File: src/rtl/updown_sweep_controller_if.sv
// Config/command and status bundle between a sweep controller and its control logic.
// master drives commands and limits; slave (the controller) drives count and status.
interface updown_sweep_controller_if #(
    parameter int WIDTH   = 4,
    parameter int DWELL_W = 4,
    parameter int SWEEP_W = 8
);
    logic               start;
    logic               stop;
    logic [WIDTH-1:0]   lo_limit;
    logic [WIDTH-1:0]   hi_limit;
    logic [DWELL_W-1:0] dwell;
    logic [SWEEP_W-1:0] num_sweeps;
    logic [WIDTH-1:0]   count;
    logic               up_down;
    logic               busy;
    logic               done;
    logic               cfg_err;
    logic [2:0]         state;

    modport master (
        output start, stop, lo_limit, hi_limit, dwell, num_sweeps,
        input  count, up_down, busy, done, cfg_err, state
    );

    modport slave (
        input  start, stop, lo_limit, hi_limit, dwell, num_sweeps,
        output count, up_down, busy, done, cfg_err, state
    );
endinterface

File: src/rtl/updown_sweep_controller.sv
// Bounded triangle-sweep sequencer: lo..hi..lo with dwell at each bound, repeated num_sweeps times.
// All outputs registered; count reaches hi hi-lo edges after start; no backpressure, stop aborts next edge.
module updown_sweep_controller #(
    parameter int WIDTH   = 4,
    parameter int DWELL_W = 4,
    parameter int SWEEP_W = 8
) (
    input  logic                      clk,
    input  logic                      reset,
    updown_sweep_controller_if.slave  bus
);
    typedef enum logic [2:0] {
        S_IDLE     = 3'd0,
        S_UP       = 3'd1,
        S_DWELL_HI = 3'd2,
        S_DOWN     = 3'd3,
        S_DWELL_LO = 3'd4
    } state_e;

    localparam logic [WIDTH-1:0]   C_ONE = {{(WIDTH-1){1'b0}}, 1'b1};
    localparam logic [DWELL_W-1:0] D_ONE = {{(DWELL_W-1){1'b0}}, 1'b1};
    localparam logic [SWEEP_W-1:0] S_ONE = {{(SWEEP_W-1){1'b0}}, 1'b1};

    state_e             state_q;
    logic [WIDTH-1:0]   count_q;
    logic [WIDTH-1:0]   lo_q;
    logic [WIDTH-1:0]   hi_q;
    logic [DWELL_W-1:0] dwell_q;
    logic [DWELL_W-1:0] dcnt_q;
    logic [SWEEP_W-1:0] nsweep_q;
    logic [SWEEP_W-1:0] sweep_q;
    logic               up_down_q;
    logic               busy_q;
    logic               done_q;
    logic               cfg_err_q;

    logic [WIDTH-1:0]   count_inc;
    logic [WIDTH-1:0]   count_dec;
    logic [SWEEP_W-1:0] sweep_inc;
    logic [DWELL_W-1:0] dwell_last;
    logic               cfg_bad;

    // Only computed from registered values that stay in [lo,hi]; the bound checks
    // below stop the count before the increment/decrement could ever wrap.
    assign count_inc  = count_q + C_ONE;
    assign count_dec  = count_q - C_ONE;
    assign sweep_inc  = sweep_q + S_ONE;
    assign dwell_last = dwell_q - D_ONE;
    assign cfg_bad    = (bus.lo_limit >= bus.hi_limit) || (bus.num_sweeps == '0);

    always_ff @(posedge clk or negedge reset) begin
        if (!reset) begin
            state_q   <= S_IDLE;
            count_q   <= '0;
            lo_q      <= '0;
            hi_q      <= '0;
            dwell_q   <= '0;
            dcnt_q    <= '0;
            nsweep_q  <= '0;
            sweep_q   <= '0;
            up_down_q <= 1'b0;
            busy_q    <= 1'b0;
            done_q    <= 1'b0;
            cfg_err_q <= 1'b0;
        end else begin
            done_q    <= 1'b0;
            cfg_err_q <= 1'b0;
            if (state_q != S_IDLE && bus.stop) begin
                state_q   <= S_IDLE;
                busy_q    <= 1'b0;
                up_down_q <= 1'b0;
            end else begin
                case (state_q)
                    S_IDLE: begin
                        if (bus.start && !bus.stop) begin
                            lo_q     <= bus.lo_limit;
                            hi_q     <= bus.hi_limit;
                            dwell_q  <= bus.dwell;
                            nsweep_q <= bus.num_sweeps;
                            if (cfg_bad) begin
                                cfg_err_q <= 1'b1;
                            end else begin
                                count_q   <= bus.lo_limit;
                                up_down_q <= 1'b1;
                                busy_q    <= 1'b1;
                                sweep_q   <= '0;
                                state_q   <= S_UP;
                            end
                        end
                    end
                    S_UP: begin
                        count_q <= count_inc;
                        if (count_inc == hi_q) begin
                            up_down_q <= 1'b0;
                            dcnt_q    <= '0;
                            state_q   <= (dwell_q != '0) ? S_DWELL_HI : S_DOWN;
                        end
                    end
                    S_DWELL_HI: begin
                        if (dcnt_q == dwell_last) begin
                            state_q <= S_DOWN;
                        end else begin
                            dcnt_q <= dcnt_q + D_ONE;
                        end
                    end
                    S_DOWN: begin
                        count_q <= count_dec;
                        if (count_dec == lo_q) begin
                            sweep_q <= sweep_inc;
                            // Completion skips the low dwell; up_down is left at 0.
                            if (sweep_inc == nsweep_q) begin
                                state_q <= S_IDLE;
                                busy_q  <= 1'b0;
                                done_q  <= 1'b1;
                            end else begin
                                up_down_q <= 1'b1;
                                dcnt_q    <= '0;
                                state_q   <= (dwell_q != '0) ? S_DWELL_LO : S_UP;
                            end
                        end
                    end
                    S_DWELL_LO: begin
                        if (dcnt_q == dwell_last) begin
                            state_q <= S_UP;
                        end else begin
                            dcnt_q <= dcnt_q + D_ONE;
                        end
                    end
                    default: begin
                        state_q <= S_IDLE;
                        busy_q  <= 1'b0;
                    end
                endcase
            end
        end
    end

    assign bus.count   = count_q;
    assign bus.up_down = up_down_q;
    assign bus.busy    = busy_q;
    assign bus.done    = done_q;
    assign bus.cfg_err = cfg_err_q;
    assign bus.state   = state_q;
endmodule

File: src/flat_wrapper.sv
// flat-port wrapper written by rule: the top's interface ports become plain ports
module updown_sweep_controller_flat 
#(
    parameter int WIDTH   = 4,
    parameter int DWELL_W = 4,
    parameter int SWEEP_W = 8
)
  (clk, reset, bus_start, bus_stop, bus_lo_limit, bus_hi_limit, bus_dwell, bus_num_sweeps, bus_count, bus_up_down, bus_busy, bus_done, bus_cfg_err, bus_state);
  updown_sweep_controller_if #(.WIDTH(WIDTH), .DWELL_W(DWELL_W), .SWEEP_W(SWEEP_W)) bus_i ();
  input  logic clk;
  input  logic reset;
  input wire logic [$bits(bus_i.start)-1:0] bus_start;
  input wire logic [$bits(bus_i.stop)-1:0] bus_stop;
  input wire logic [$bits(bus_i.lo_limit)-1:0] bus_lo_limit;
  input wire logic [$bits(bus_i.hi_limit)-1:0] bus_hi_limit;
  input wire logic [$bits(bus_i.dwell)-1:0] bus_dwell;
  input wire logic [$bits(bus_i.num_sweeps)-1:0] bus_num_sweeps;
  output wire logic [$bits(bus_i.count)-1:0] bus_count;
  output wire logic [$bits(bus_i.up_down)-1:0] bus_up_down;
  output wire logic [$bits(bus_i.busy)-1:0] bus_busy;
  output wire logic [$bits(bus_i.done)-1:0] bus_done;
  output wire logic [$bits(bus_i.cfg_err)-1:0] bus_cfg_err;
  output wire logic [$bits(bus_i.state)-1:0] bus_state;
  assign bus_i.start = bus_start;
  assign bus_i.stop = bus_stop;
  assign bus_i.lo_limit = bus_lo_limit;
  assign bus_i.hi_limit = bus_hi_limit;
  assign bus_i.dwell = bus_dwell;
  assign bus_i.num_sweeps = bus_num_sweeps;
  assign bus_count = bus_i.count;
  assign bus_up_down = bus_i.up_down;
  assign bus_busy = bus_i.busy;
  assign bus_done = bus_i.done;
  assign bus_cfg_err = bus_i.cfg_err;
  assign bus_state = bus_i.state;
  updown_sweep_controller #(.WIDTH(WIDTH), .DWELL_W(DWELL_W), .SWEEP_W(SWEEP_W)) u_core (.clk(clk), .reset(reset), .bus(bus_i));
endmodule
File: config.mk
export PLATFORM = ihp-sg13g2
export DESIGN_NAME = updown_sweep_controller_flat
export DESIGN_NICKNAME = d
export VERILOG_FILES = /design/src/rtl/updown_sweep_controller_if.sv /design/src/rtl/updown_sweep_controller.sv /design/src/flat_wrapper.sv
export SDC_FILE = /design/constraint.sdc
export NUM_CORES = 1
export LEC_CHECK = 0
export ABC_AREA = 1
export BUFFER_PORTS_ARGS = -buffer_cell sg13g2_buf_4
export CORE_UTILIZATION = 52
export DETAILED_ROUTE_END_ITERATION = 16
export PLACE_DENSITY = 0.86
export SLEW_MARGIN = 40
export SYNTH_ARGS = -nofsm -noshare
export SYNTH_HDL_FRONTEND = slang
export SYNTH_SLANG_ARGS = --single-unit
File: constraint.sdc
create_clock -name clk -period 1.45 [get_ports clk]
set_input_delay 0.145 -clock clk [delete_from_list [all_inputs] [get_ports clk]]
set_output_delay 0.145 -clock clk [all_outputs]
set_load 0.02 [all_outputs]
# --- Word-level counts from Yosys, hierarchy flattened ---
# Index checks and enable logic that the tools add are counted.
totals:
  inputBits: 24
  regBits: 43
  elab_cells: 105
  out_inout_bits: 11
op_classes:
  n_mux: 42
  n_reduce_logical: 21
  magnitude_cmp: 1
  n_eq_ne: 23
  n_bitwise: 1
  n_addsub: 5
op_table:
  columns: ["operator", "count"]
  rows:
  - ["2-to-1 mux 3 bit", 9]
  - ["2-to-1 mux 4 bit", 6]
  - ["2-to-1 mux 8 bit", 3]
  - ["one-hot mux 4 bit (3 select lines)", 2]
  - ["2-to-1 mux 1 bit", 18]
  - ["!= test 3 x 1 -> 1 bit (second input constant)", 6]
  - ["AND reduction 6 bit", 3]
  - ["one-hot mux 8 bit (2 select lines)", 1]
  - ["one-hot mux 3 bit (5 select lines)", 1]
  - ["== test 4 bit", 3]
  - ["AND reduction 5 bit", 2]
  - ["nonzero test 3 bit", 3]
  - ["adder 4 x 1 -> 4 bit (second input constant)", 2]
  - ["adder 8 x 1 -> 8 bit (second input constant)", 1]
  - ["== test 8 bit", 1]
  - ["logical NOT 8 bit", 1]
  - ["!= test 2 x 1 -> 1 bit (second input constant)", 4]
  - ["nonzero test 4 bit", 2]
  - ["subtractor 4 x 1 -> 4 bit (second input constant)", 2]
  - ["== test 3 x 2 -> 1 bit (second input constant)", 2]
  - ["!= test 2 bit (second input constant)", 3]
  - ["one-hot mux 1 bit (3 select lines)", 2]
  - [">= comparator 4 bit", 1]
  - ["AND reduction 4 bit", 1]
  - ["13 further kinds", 14]

# --- Longest topological paths before layout ---
# Gate-level depths: netlist of run 1.
logic_depth:
  depth_word: 6
  ltp_mapped: 16
  ltp_nobuf: 16

# --- Worst setup path after synthesis of run 1 ---
# Ideal clock, no wire load.
synth_path:
  kind: "reg2reg"
  startpoint: "register u_core.count_q[0], in the netlist u_core.bus.count[0]"
  endpoint: "register u_core.sweep_q[7]"
  period_less_slack_ps: 1459
  path_stages_with_launch: 14
  setup_time_ps: 127
  t_arrival_ps: 1332
  n_path_buf: 1
  setup_slack_ps: -9
  required_time_ps: 1323
  path_cell_list: "dfrbpq_1 > nor2_1 > nor2b_1 > inv_1 > nand2b_1 > nand3_1 > nor2_1 > nand2_1 > nand2_1 > nand2_1 > nor2_2 > buf_4 > nand3_1 > o21ai_1"
synth_via:
  elab_chain_cells: 4
synth_rtl:
  columns: ["element", "line", "rtl"]
  rows:
  - ["start, declared", "updown_sweep_controller.sv:25", "logic [WIDTH-1:0] count_q;"]
  - ["start signal, assigned", "updown_sweep_controller.sv:83", "count_q <= bus.lo_limit;"]
  - ["start signal, assigned", "updown_sweep_controller.sv:92", "count_q <= count_inc;"]
  - ["start signal, assigned", "updown_sweep_controller.sv:107", "count_q <= count_dec;"]
  - ["subtractor 4 x 1 -> 4 bit", "updown_sweep_controller.sv:46", "assign count_dec = count_q - C_ONE;"]
  - ["== test 4 bit", "updown_sweep_controller.sv:108", "if (count_dec == lo_q) begin"]
  - ["!= test 2 x 1 -> 1 bit (no line)", null, null]
  - ["AND reduction 5 bit (no line)", null, null]
  - ["end signal, assigned", "updown_sweep_controller.sv:109", "sweep_q <= sweep_inc;"]
  - ["end, declared", "updown_sweep_controller.sv:31", "logic [SWEEP_W-1:0] sweep_q;"]
# No other way between the ends.
# A chain may end at the register's enable or synchronous reset.

# --- Final worst setup path of run 1 ---
layout_path:
  startpoint: "register u_core.sweep_q[0]"
  endpoint: "register u_core.dcnt_q[2]"
layout_via:
  elab_chain_cells: 4
layout_rtl:
  columns: ["element", "line", "rtl"]
  rows:
  - ["adder 8 x 1 -> 8 bit", "updown_sweep_controller.sv:47", "assign sweep_inc = sweep_q + S_ONE;"]
  - ["== test 8 bit", "updown_sweep_controller.sv:111", "if (sweep_inc == nsweep_q) begin"]
  - ["!= test 2 bit (no line)", null, null]
  - ["AND reduction 6 bit (no line)", null, null]
  - ["end signal, assigned", "updown_sweep_controller.sv:103", "dcnt_q <= dcnt_q + D_ONE;"]
  - ["end signal, assigned", "updown_sweep_controller.sv:126", "dcnt_q <= dcnt_q + D_ONE;"]
  - ["end, declared", "updown_sweep_controller.sv:29", "logic [DWELL_W-1:0] dcnt_q;"]
# No other way between the ends.

==> run metrics, run 1 <==
CTS H-tree lvls 3; clock buffer count from CTS 9; path class of the lowest-slack min-delay path input pin to flip-flop; number of hold-slack violations in the final timing report 0; cell chain of the critical path nand3_1, nor2_2, nand3_1, nor2_1, nand2_1, nand2_2, xnor2_1, nand3_1, nand2_2, nor2_2, nand2_2, o21ai_1; biggest area contributors in the synthesized netlist dfrbpq_1, nand2_1, o21ai_1; Cell Count Post-Placement ~380; vertical extent of the die ~130 um; ratio of final minimum period to clock period 100.2%; Max Clock Skew approximately 0.0062 ns; remaining design rule violation count 0; share of layout cells above drive strength 1 about 18%; post-layout net count 416; R2R Setup Slk -0.003 ns; critical path required time between 1.5 and 2 ns; max-slew violation count 0; Post-Synthesis Cells 313; Post-Syn Nets approximately 340; worst hold stages 3; Critical Path Source Type flip-flop; remaining max-slew budget at the tightest pin 90.40%; internal power 3.420 mW; terminating pin of the worst hold path u_core.nsweep_q[2]; synthesized area per cell 14.46 um^2; final design utilization 65.54%; gr usage total 7.308%; Fmax 688.4 MHz; Finished Cell Area about 0.0055 mm^2; final instance count without filler cells slightly below 400; pin count of the biggest net entering global routing 9; Metal4 layer usage reported by global route 0%; min setup slack post-route -0.002655 ns; maximum fanout along the worst path 8; Chip Width ~130 um; Critical Setup Path Class flip-flop to flip-flop; part of the power in registers 49.6%; global-route wire length before repair 13.33 mm; worst reg2reg startpoint u_core.sweep_q[0]; number of tap instances 0; HPWL Detailed approximately 6.7 mm; number of violations reported at the end of detailed-routing iteration 0 about 150; total number of yosys warnings 1; result of the run complete, but fails checks; drt first pass iters 4; drt via density about 5.8; placement-stage cell area roughly 0.0052 mm^2; reg-to-reg endpoint u_core.dcnt_q[2]; number of global-route vias before repair ~2200; proportion of power drawn by the clock network under 10%; Switching Fraction 31.50%; Netlist cell types 24; TritonCTS clock tree built; effective utilization at floorplan between 50% and 60%; sequential fraction of the synthesis area ~47%; IR drop worst, VDD between 0.006 and 0.007 V; weighted congestion reported at the end of routability-driven placement roughly 0.48; share of Yosys cell area claimed by the top area cell type between 40% and 50%; post-cts hold buffer count 0; routed vias ~2300; largest area contributor in the synthesized netlist dfrbpq_1; area growth from synthesis to layout 21.68%; remaining antenna violation count after routing 0; FF+latch count, synth between 40 and 50; total number of clock tree sinks 43; CTS max path bufs 2; die outline area roughly 0.016 mm^2; DR WL/cell between 20 and 25 um; residual overflow from global routing 0; Slew @ Worst Pin approximately 0.24 ns; combined area of all synthesized cells approximately 0.0045 mm^2; failing checks setup timing; Maximum Capacitance Violations 0; IO buf count 34; setup violation total in the final timing report 2; Total Wirelength slightly above 8 mm; cell area power density just over 900 mW/mm^2; hold wc startpoint bus_num_sweeps[2]; Final Power roughly 5.0 mW; cell leakage power between 200 and 250 nW; GR Layer Usage Metal2 about a fifth; delay contributed by the slowest stage of the critical path roughly 0.21 ns; gr busiest metal Metal2; clock period minus final worst setup slack between 1 and 1.5 ns; number of max-fanout violations in the final report 0; clock-pin slew of the registers on the worst-case setup and hold paths 0.04 ns; number of core rows 24; Psw about 1.6 mW; clock root buffer buf_4; worst slack at placement -0.05022 ns; area of the core about 0.0084 mm^2; source-to-sink clock delay at the later pin of the worst-skew pair 0.23 ns; GR Metal3 Demand/Resource about a tenth; worst r2r path cells 12; crit path capture type flip-flop; Logic pwr share between 40% and 50%; critical path arrival ~1.6 ns; Inserted Diodes 0; antenna violations before repair 0; unrepaired setup endpoints after global routing yes; num ports 35; Critical-path top delay cell dfrbpq_2
[layout by cell type, fill, tap and decap left out, types with 3 or more instances in the layout]
master / netlist / routed
nor3_1: 6 / 6
a21oi_1: 15 / 15
dfrbpq_1: 43 / 40
xnor2_1: 17 / 17
buf_1: 5 / 34
o21ai_1: 28 / 28
mux2_1: 11 / 11
dfrbpq_2: 0 / 3
nand2_2: 2 / 9
buf_2: 0 / 3
nand2_1: 65 / 58
nand3_1: 21 / 21
nand2b_1: 7 / 7
nor2_2: 5 / 8
buf_4: 1 / 44
nor2_1: 28 / 25
xor2_1: 4 / 4
nand4_1: 9 / 9
inv_1: 34 / 39
[state kept, by name (all words and copies together) (netlist names)]
name                count
u_core.dwell_q          4
u_core.bus.count        4
u_core.dcnt_q           4
u_core.bus.state        3
u_core.bus.done         1
u_core.lo_q             4
u_core.nsweep_q         8
u_core.bus.busy         1
u_core.hi_q             4
u_core.sweep_q          8
u_core.bus.up_down      1
u_core.bus.cfg_err      1
[per-stage QoR]
stage | hold slack, ns | setup TNS, ns
finish | 0.1006 | -0.002658
global route | 0.06842 | -1.606
CTS | 0.08681 | 0
detailed placement | 0.2964 | -0.2867
global placement | 0.2915 | -0.004457
floorplan | 0.2420 | 0
[timing repair]
action                                  in CTS  in global routing
pin swaps                                    3                 13
cloned                                       0                  0
gates resized for setup                      7                 13
endpoints found under the setup margin      11                 18
setup buffers                                0                  4
[cells in the mapped netlist]
library cell  number
nand4_1            9
buf_4              1
nand3b_1           2
xnor2_1           17
nand2_2            2
nor4_1             2
nand2_1           65
nor3_1             6
a21o_1             1
dfrbpq_1          43
nand2b_1           7
nor2b_1            3
and2_1             1
nor2_2             5
buf_1              5
inv_1             34
mux2_1            11
xor2_1             4
nor2_1            28
nand3_1           21
a221oi_1           1
o21ai_1           28
a21oi_1           15
a22oi_1            2
[power by group through the flow]
stage	Sequential, mW	Combinational, mW	Clock [mW]
floorplan	2.49	1.28	0
global placement	2.47	1.83	0
detailed placement	2.50	1.89	0
CTS	2.48	1.93	0.519
global route	2.52	2.23	0.565
finish	2.47	2.02	0.496
[worst max-delay path by stage]
stage | to | startpoint | slack, ns | depth (start not counted)
4_1_cts | u_core.dcnt_q[2] | u_core.sweep_q[1] | 0.0009 | 11
2_1_floorplan | u_core.sweep_q[7] | u_core.bus.count[1] | 0.06 | 13
6_report | u_core.dcnt_q[2] | u_core.sweep_q[0] | -0.003 | 12
3_5_place_dp | u_core.sweep_q[6] | u_core.bus.count[1] | -0.05 | 13
5_1_grt | u_core.dcnt_q[2] | u_core.sweep_q[0] | -0.15 | 12
3_3_place_gp | u_core.sweep_q[6] | u_core.bus.count[1] | -0.003 | 13
[cells by family (layout without fill, tap and decap cells)]
group / count (synthesis) / after routing / synth area share, %
buffers and inverters: 40 / 122 / 5.211
multiplexers: 11 / 11 / 4.409
AND/OR/NAND/NOR: 151 / 151 / 27.42
AO/OA/AOI/OAI: 47 / 47 / 9.698
flip-flops: 43 / 43 / 46.53
XOR/XNOR: 21 / 21 / 6.734
[routing by layer]
metal	wire, um	up-vias
Metal1	-	1225
Metal2	4394	974
Metal3	3276	87
Metal4	505	5
Metal5	60	-
[layout make-up]
cell class	instances	area [um^2]
Fill cell	402	2896
Multi-Input combinational cell	230	2224
Sequential cell	43	2112
Timing Repair Buffer	74	829.2
Inverter	34	185.1
Clock buffer	9	130.6
Clock inverter	5	27.22
[critical path, delay by kind of cell, from the launching register on]
family | cells | cell delay [ns]
DFF | 1 | 0.21
AOI/OAI and AO/OA | 1 | 0.05
and+or+nand+nor | 10 | 0.98
xor gates and xnor gates | 1 | 0.08
Note: power is estimated with default switching activity, not from simulation.
==> run 2: changes to the inputs <==
- CORE_UTILIZATION: 52 -> 40
- PLACE_DENSITY: 0.86 -> 0.71
==> run metrics, run 2 (synthesis results as in run 1) <==
result of the run complete, but fails checks; failing checks setup timing; Psw 1.644 mW; path class of the lowest-slack min-delay path input pin to flip-flop; cell area power density about 910 mW/mm^2; Total Wirelength ~8.6 mm; DR WL/cell about 21 um; min setup slack post-route -0.07124 ns; hold wc startpoint bus_dwell[2]; Slew @ Worst Pin ~0.24 ns; dominant cell type by count on the critical path nand3_1; Switching Fraction ~32%; number of global-route vias before repair 2359; weighted congestion reported at the end of routability-driven placement 0.4787; Fmax 657.4 MHz; drt first pass iters 4; residual overflow from global routing 0; worst reg2reg startpoint u_core.sweep_q[0]; gr usage total about 6%; setup violation total in the final timing report 6; placement-stage cell area 0.005245 mm^2; count of filler cells inserted in the layout 638; Metal2 layer wirelength in the final routing 4.716 mm; Maximum Capacitance Violations 0; Critical-path top delay cell dfrbpq_2; source-to-sink clock delay at the later pin of the worst-skew pair 0.23 ns; number of core rows 27; drt via density 5.661; Sequential cell area between 0.002 and 0.0025 mm^2; cell leakage power 354.5 nW; pin count of the biggest net entering global routing 9; number of tap instances 0; cell chain of the critical path nand3_1, nor2_2, nand3_1, nor2_1, nand2_1, nand2_2, xnor2_1, nand3_1, buf_4, nand2_2, nor2_2, nand2_1, o21ai_1; routed wl Metal4 about 250 um; maximum fanout along the worst path 8; proportion of power drawn by the clock network 9.9%; post-cts hold buffer count 0; post-layout net count between 400 and 500; num ports 35; area growth from synthesis to layout 24.17%; CTS max path bufs 2; remaining antenna violation count after routing 0; commonest non-fill, non-tap cells in the layout nand2_1, buf_4, inv_1, buf_1, dfrbpq_1; clock root buffer buf_4; Logic pwr share about two fifths; critical path arrival around 1.6 ns; clock-pin slew of the registers on the worst-case setup and hold paths around 0.050 ns; delay contributed by the slowest stage of the critical path ~0.21 ns; Inserted Diodes 0; effective utilization at floorplan 41.81%; number of hold-slack violations in the final timing report 0; Critical Setup Path Class flip-flop to flip-flop; total number of clock tree sinks 43; critical path required time 1.55 ns; ratio of final minimum period to clock period 104.9%; count of buffer and inverter cells on the critical path 1; Finished Cell Area between 0.005 and 0.006 mm^2; die outline area ~0.020 mm^2; remaining design rule violation count 0; Final Power around 5.1 mW; Chip Width around 140 um; HPWL Detailed approximately 6.7 mm; leading cell type in the layout, fill and taps excluded nand2_1; worst slack at placement -0.03937 ns; crit path from u_core.sweep_q[0]; number of max-fanout violations in the final report 0; IO buf count 34; Top delay family on crit path simple AND/OR/NAND/NOR gates; IR drop worst, VDD 0.02295 V; area of the core 0.01083 mm^2; remaining max-slew budget at the tightest pin about nine tenths; routed vias 2270; clock period minus final worst setup slack roughly 1.5 ns; unrepaired setup endpoints after global routing yes; part of the power in registers between 40% and 50%; routed length on Metal3 approximately 3.6 mm; vertical extent of the die between 100 and 150 um; TritonCTS clock tree built; share of layout cells above drive strength 1 22.19%; clock buffer count from CTS 9; Critical Path Source Type flip-flop; crit path capture type flip-flop; number of violations reported at the end of detailed-routing iteration 0 about 120; Max Clock Skew ~0.0033 ns; leading registers by flop count u_core.nsweep_q (8), u_core.sweep_q (8); R2R Setup Slk -0.07 ns; antenna violations before repair 0; internal power approximately 3.5 mW; CTS H-tree lvls 3; global-route wire length before repair 13.54 mm; area of the multi-input gates around 0.0023 mm^2; max-slew violation count 0
## run 2: worst paths after layout
path	endpoint	cells after the start
max	u_core.dcnt_q[3]	13
min	u_core.dwell_q[2]	3
max reg2reg	u_core.dcnt_q[3]	13
min reg2reg	u_core.hi_q[0]	2
max in group asynchronous	u_core.sweep_q[5]	2
min in group asynchronous	u_core.bus.up_down	2
## run 2: worst reg2reg max path, stage delays in order (launching register included)
cell      delay (ns)
dfrbpq_2        0.21
nand3_1         0.12
nor2_2          0.09
nand3_1         0.16
nor2_1          0.09
nand2_1         0.07
nand2_2         0.05
xnor2_1         0.09
nand3_1         0.07
buf_4           0.11
nand2_2         0.05
nor2_2          0.15
nand2_1         0.08
o21ai_1         0.05
## run 2: layer usage
layer	up-vias	part of all wire, %	track usage (%)
Metal1	1231	-	-
Metal5	-	0	0
Metal2	997	55	15.34
Metal4	0	2.9	0
Metal3	42	42	9.350
## run 2: per-stage QoR
step,TNS [ns],utilization (%),instances,hold slack (ns)
3_5_place_dp,-0.2034,48.45,378,0.3003
5_1_grt,-1.652,51.92,401,0.06910
6_report,-0.3265,51.92,401,0.08622
3_3_place_gp,-0.002060,48.45,378,0.2906
4_1_cts,-0.04889,50.34,395,0.07484
2_1_floorplan,0,-,313,0.2420
## run 2: cell type report
type | instances | area share (%)
multi-input cells | 230 | 40.45
flip-flops and latches | 43 | 37.67
clock inverters | 5 | 0.4842
inverters | 34 | 3.357
repair buffers | 80 | 15.72
clock buffers | 9 | 2.324
## run 2: power by group through the flow
stage	Combinational [mW]	Sequential [mW]	Clock, mW
CTS	1.95	2.47	0.522
global placement	1.87	2.47	0
floorplan	1.28	2.49	0
finish	2.15	2.48	0.507
global route	2.39	2.52	0.570
detailed placement	1.92	2.48	0
## run 2: repair_timing
action	4_1_cts	5_1_grt
setup buffers	3	8
resized for setup	6	32
endpoints found under the setup margin	12	18
pin swaps	0	16
==> run 3: changes to the inputs <==
- PLACE_DENSITY: 0.71 -> not set
- PLACE_DENSITY_LB_ADDON: not set -> 0.08
==> run metrics, run 3 (synthesis results as in run 1) <==
drt first pass iters 4; Top delay family on crit path simple AND/OR/NAND/NOR gates; effective utilization at floorplan between 40% and 50%; Psw between 1.5 and 2 mW; remaining design rule violation count 0; share of layout cells above drive strength 1 19.86%; post-layout net count between 400 and 500; critical path required time ~1.6 ns; result of the run complete, but fails checks; Logic pwr share a little over two fifths; path class of the lowest-slack min-delay path input pin to flip-flop; leading registers by flop count u_core.nsweep_q (8), u_core.sweep_q (8); leading cell type in the layout, fill and taps excluded buf_1; Cell Count Post-Placement around 390; clock-pin slew of the registers on the worst-case setup and hold paths 0.05 ns; worst slack at placement -0.04876 ns; Switching Fraction approximately a third; internal power around 3.5 mW; residual overflow from global routing 0; weighted congestion reported at the end of routability-driven placement 0.4674; proportion of power drawn by the clock network about a tenth; Metal4 layer usage reported by global route 0%; Critical Path Source Type flip-flop; die outline area ~0.02 mm^2; area of the core between 0.01 and 0.015 mm^2; final design utilization 53.21%; count of filler cells inserted in the layout 635; pin count of the biggest net entering global routing 9; gr busiest metal Metal2; number of max-fanout violations in the final report 0; GR Layer Usage Metal2 between 10% and 20%; ratio of final minimum period to clock period 100.9%; Inserted Diodes 0; area growth from synthesis to layout 27.25%; number of core rows 27; cell chain of the critical path nand3_1, nor2_2, nand4_1, nand2_1, nand2_2, xnor2_1, nand3_1, nand2_2, nor2_2, nand2_1, o21ai_1; Fmax slightly below 700 MHz; TritonCTS clock tree built; failing checks setup timing; area of the multi-input gates between 0.002 and 0.0025 mm^2; CTS max path bufs 2; vertical extent of the die 141.4 um; gr usage total approximately 6.6%; Critical Setup Path Class flip-flop to flip-flop; remaining max-slew budget at the tightest pin roughly nine tenths; remaining antenna violation count after routing 0; aggregate negative setup slack -0.02339 ns; source-to-sink clock delay at the later pin of the worst-skew pair ~0.24 ns; clock period minus final worst setup slack about 1.5 ns; drt via density 5.596; number of global-route vias before repair between 2000 and 2500; commonest non-fill, non-tap cells in the layout buf_1, nand2_1, buf_4; number of violations reported at the end of detailed-routing iteration 0 approximately 150; critical path arrival around 1.6 ns; post-cts hold buffer count 0; crit path from u_core.sweep_q[0]; routed vias between 2000 and 2500; worst reg2reg startpoint u_core.sweep_q[0]; cell area power density between 800 and 900 mW/mm^2; min setup slack post-route -0.01331 ns; hold wc startpoint bus_dwell[2]; setup violation total in the final timing report 3; number of tap instances 0; count of buffer and inverter cells on the critical path 0; clock root buffer buf_4; Fin Hold WS approximately 0.080 ns; Chip Width approximately 140 um; unrepaired setup endpoints after global routing yes; total number of clock tree sinks 43; Critical-path top delay cell dfrbpq_2; cell leakage power roughly 350 nW; part of the power in registers between 40% and 50%; GR Metal3 Demand/Resource a little over a tenth; Slew @ Worst Pin 0.2392 ns; IR drop worst, VDD 0.009612 V; Maximum Capacitance Violations 0; max-slew violation count 0; clock buffer count from CTS 9; CTS H-tree lvls 3; crit path capture type flip-flop; antenna violations before repair 0; HPWL Detailed roughly 7.1 mm; maximum fanout along the worst path 8; Finished Cell Area approximately 0.0058 mm^2; IO buf count 34; Total Wirelength just over 9 mm; num ports 35; Sequential cell area about 0.0021 mm^2; final instance count without filler cells 423; global-route wire length before repair between 10 and 15 mm; delay contributed by the slowest stage of the critical path 0.21 ns; placement-stage cell area about 0.0054 mm^2; Final Power between 5 and 6 mW; Max Clock Skew between 0.005 and 0.006 ns; number of hold-slack violations in the final timing report 0; DR WL/cell ~21 um
## run 3: final timing paths
path                            cells after the start           endpoint  slack, ns
worst max-delay path                               11   u_core.dcnt_q[1]      -0.01
max in group asynchronous                           3     u_core.hi_q[1]       0.87
min in group asynchronous                           1  u_core.dwell_q[1]       0.10
worst min-delay path                                3  u_core.dwell_q[2]       0.08
worst max register to register                     11   u_core.dcnt_q[1]      -0.01
worst min register to register                      2     u_core.lo_q[3]       0.31
## run 3: tightest hold or removal path: stages
cell and delay [ns]:
buf_4 0.06, nor2_1 0.05, a21oi_1 0.03
## run 3: layout make-up
class	count	area share, %
clock buffer	9	2.268
clock inverter	5	0.4724
timing repair buffer	102	18.11
inverter	34	3.276
sequential	43	36.72
multi-input combinational	230	39.15
## run 3: timing repair
action | in CTS | in global routing
endpoints found under the setup margin | 10 | 18
endpoints found under the hold margin | 0 | 0
setup buffers | 0 | 17
pin swaps | 0 | 19
resized for setup | 5 | 26
## run 3: metal layers
layer   wire length (um)  up-vias
Metal5                 0        -
Metal4               140        0
Metal3              4044       35
Metal2              4898     1054
Metal1                 -     1278
## run 3: power by group through the flow
stage          Combinational, mW  Sequential (mW)  Clock [mW]
6_report                    2.16             2.47       0.527
5_1_grt                     2.42             2.52       0.606
4_1_cts                     1.97             2.47       0.545
3_5_place_dp                1.94             2.49           0
3_3_place_gp                1.93             2.48           0
2_1_floorplan               1.28             2.49           0
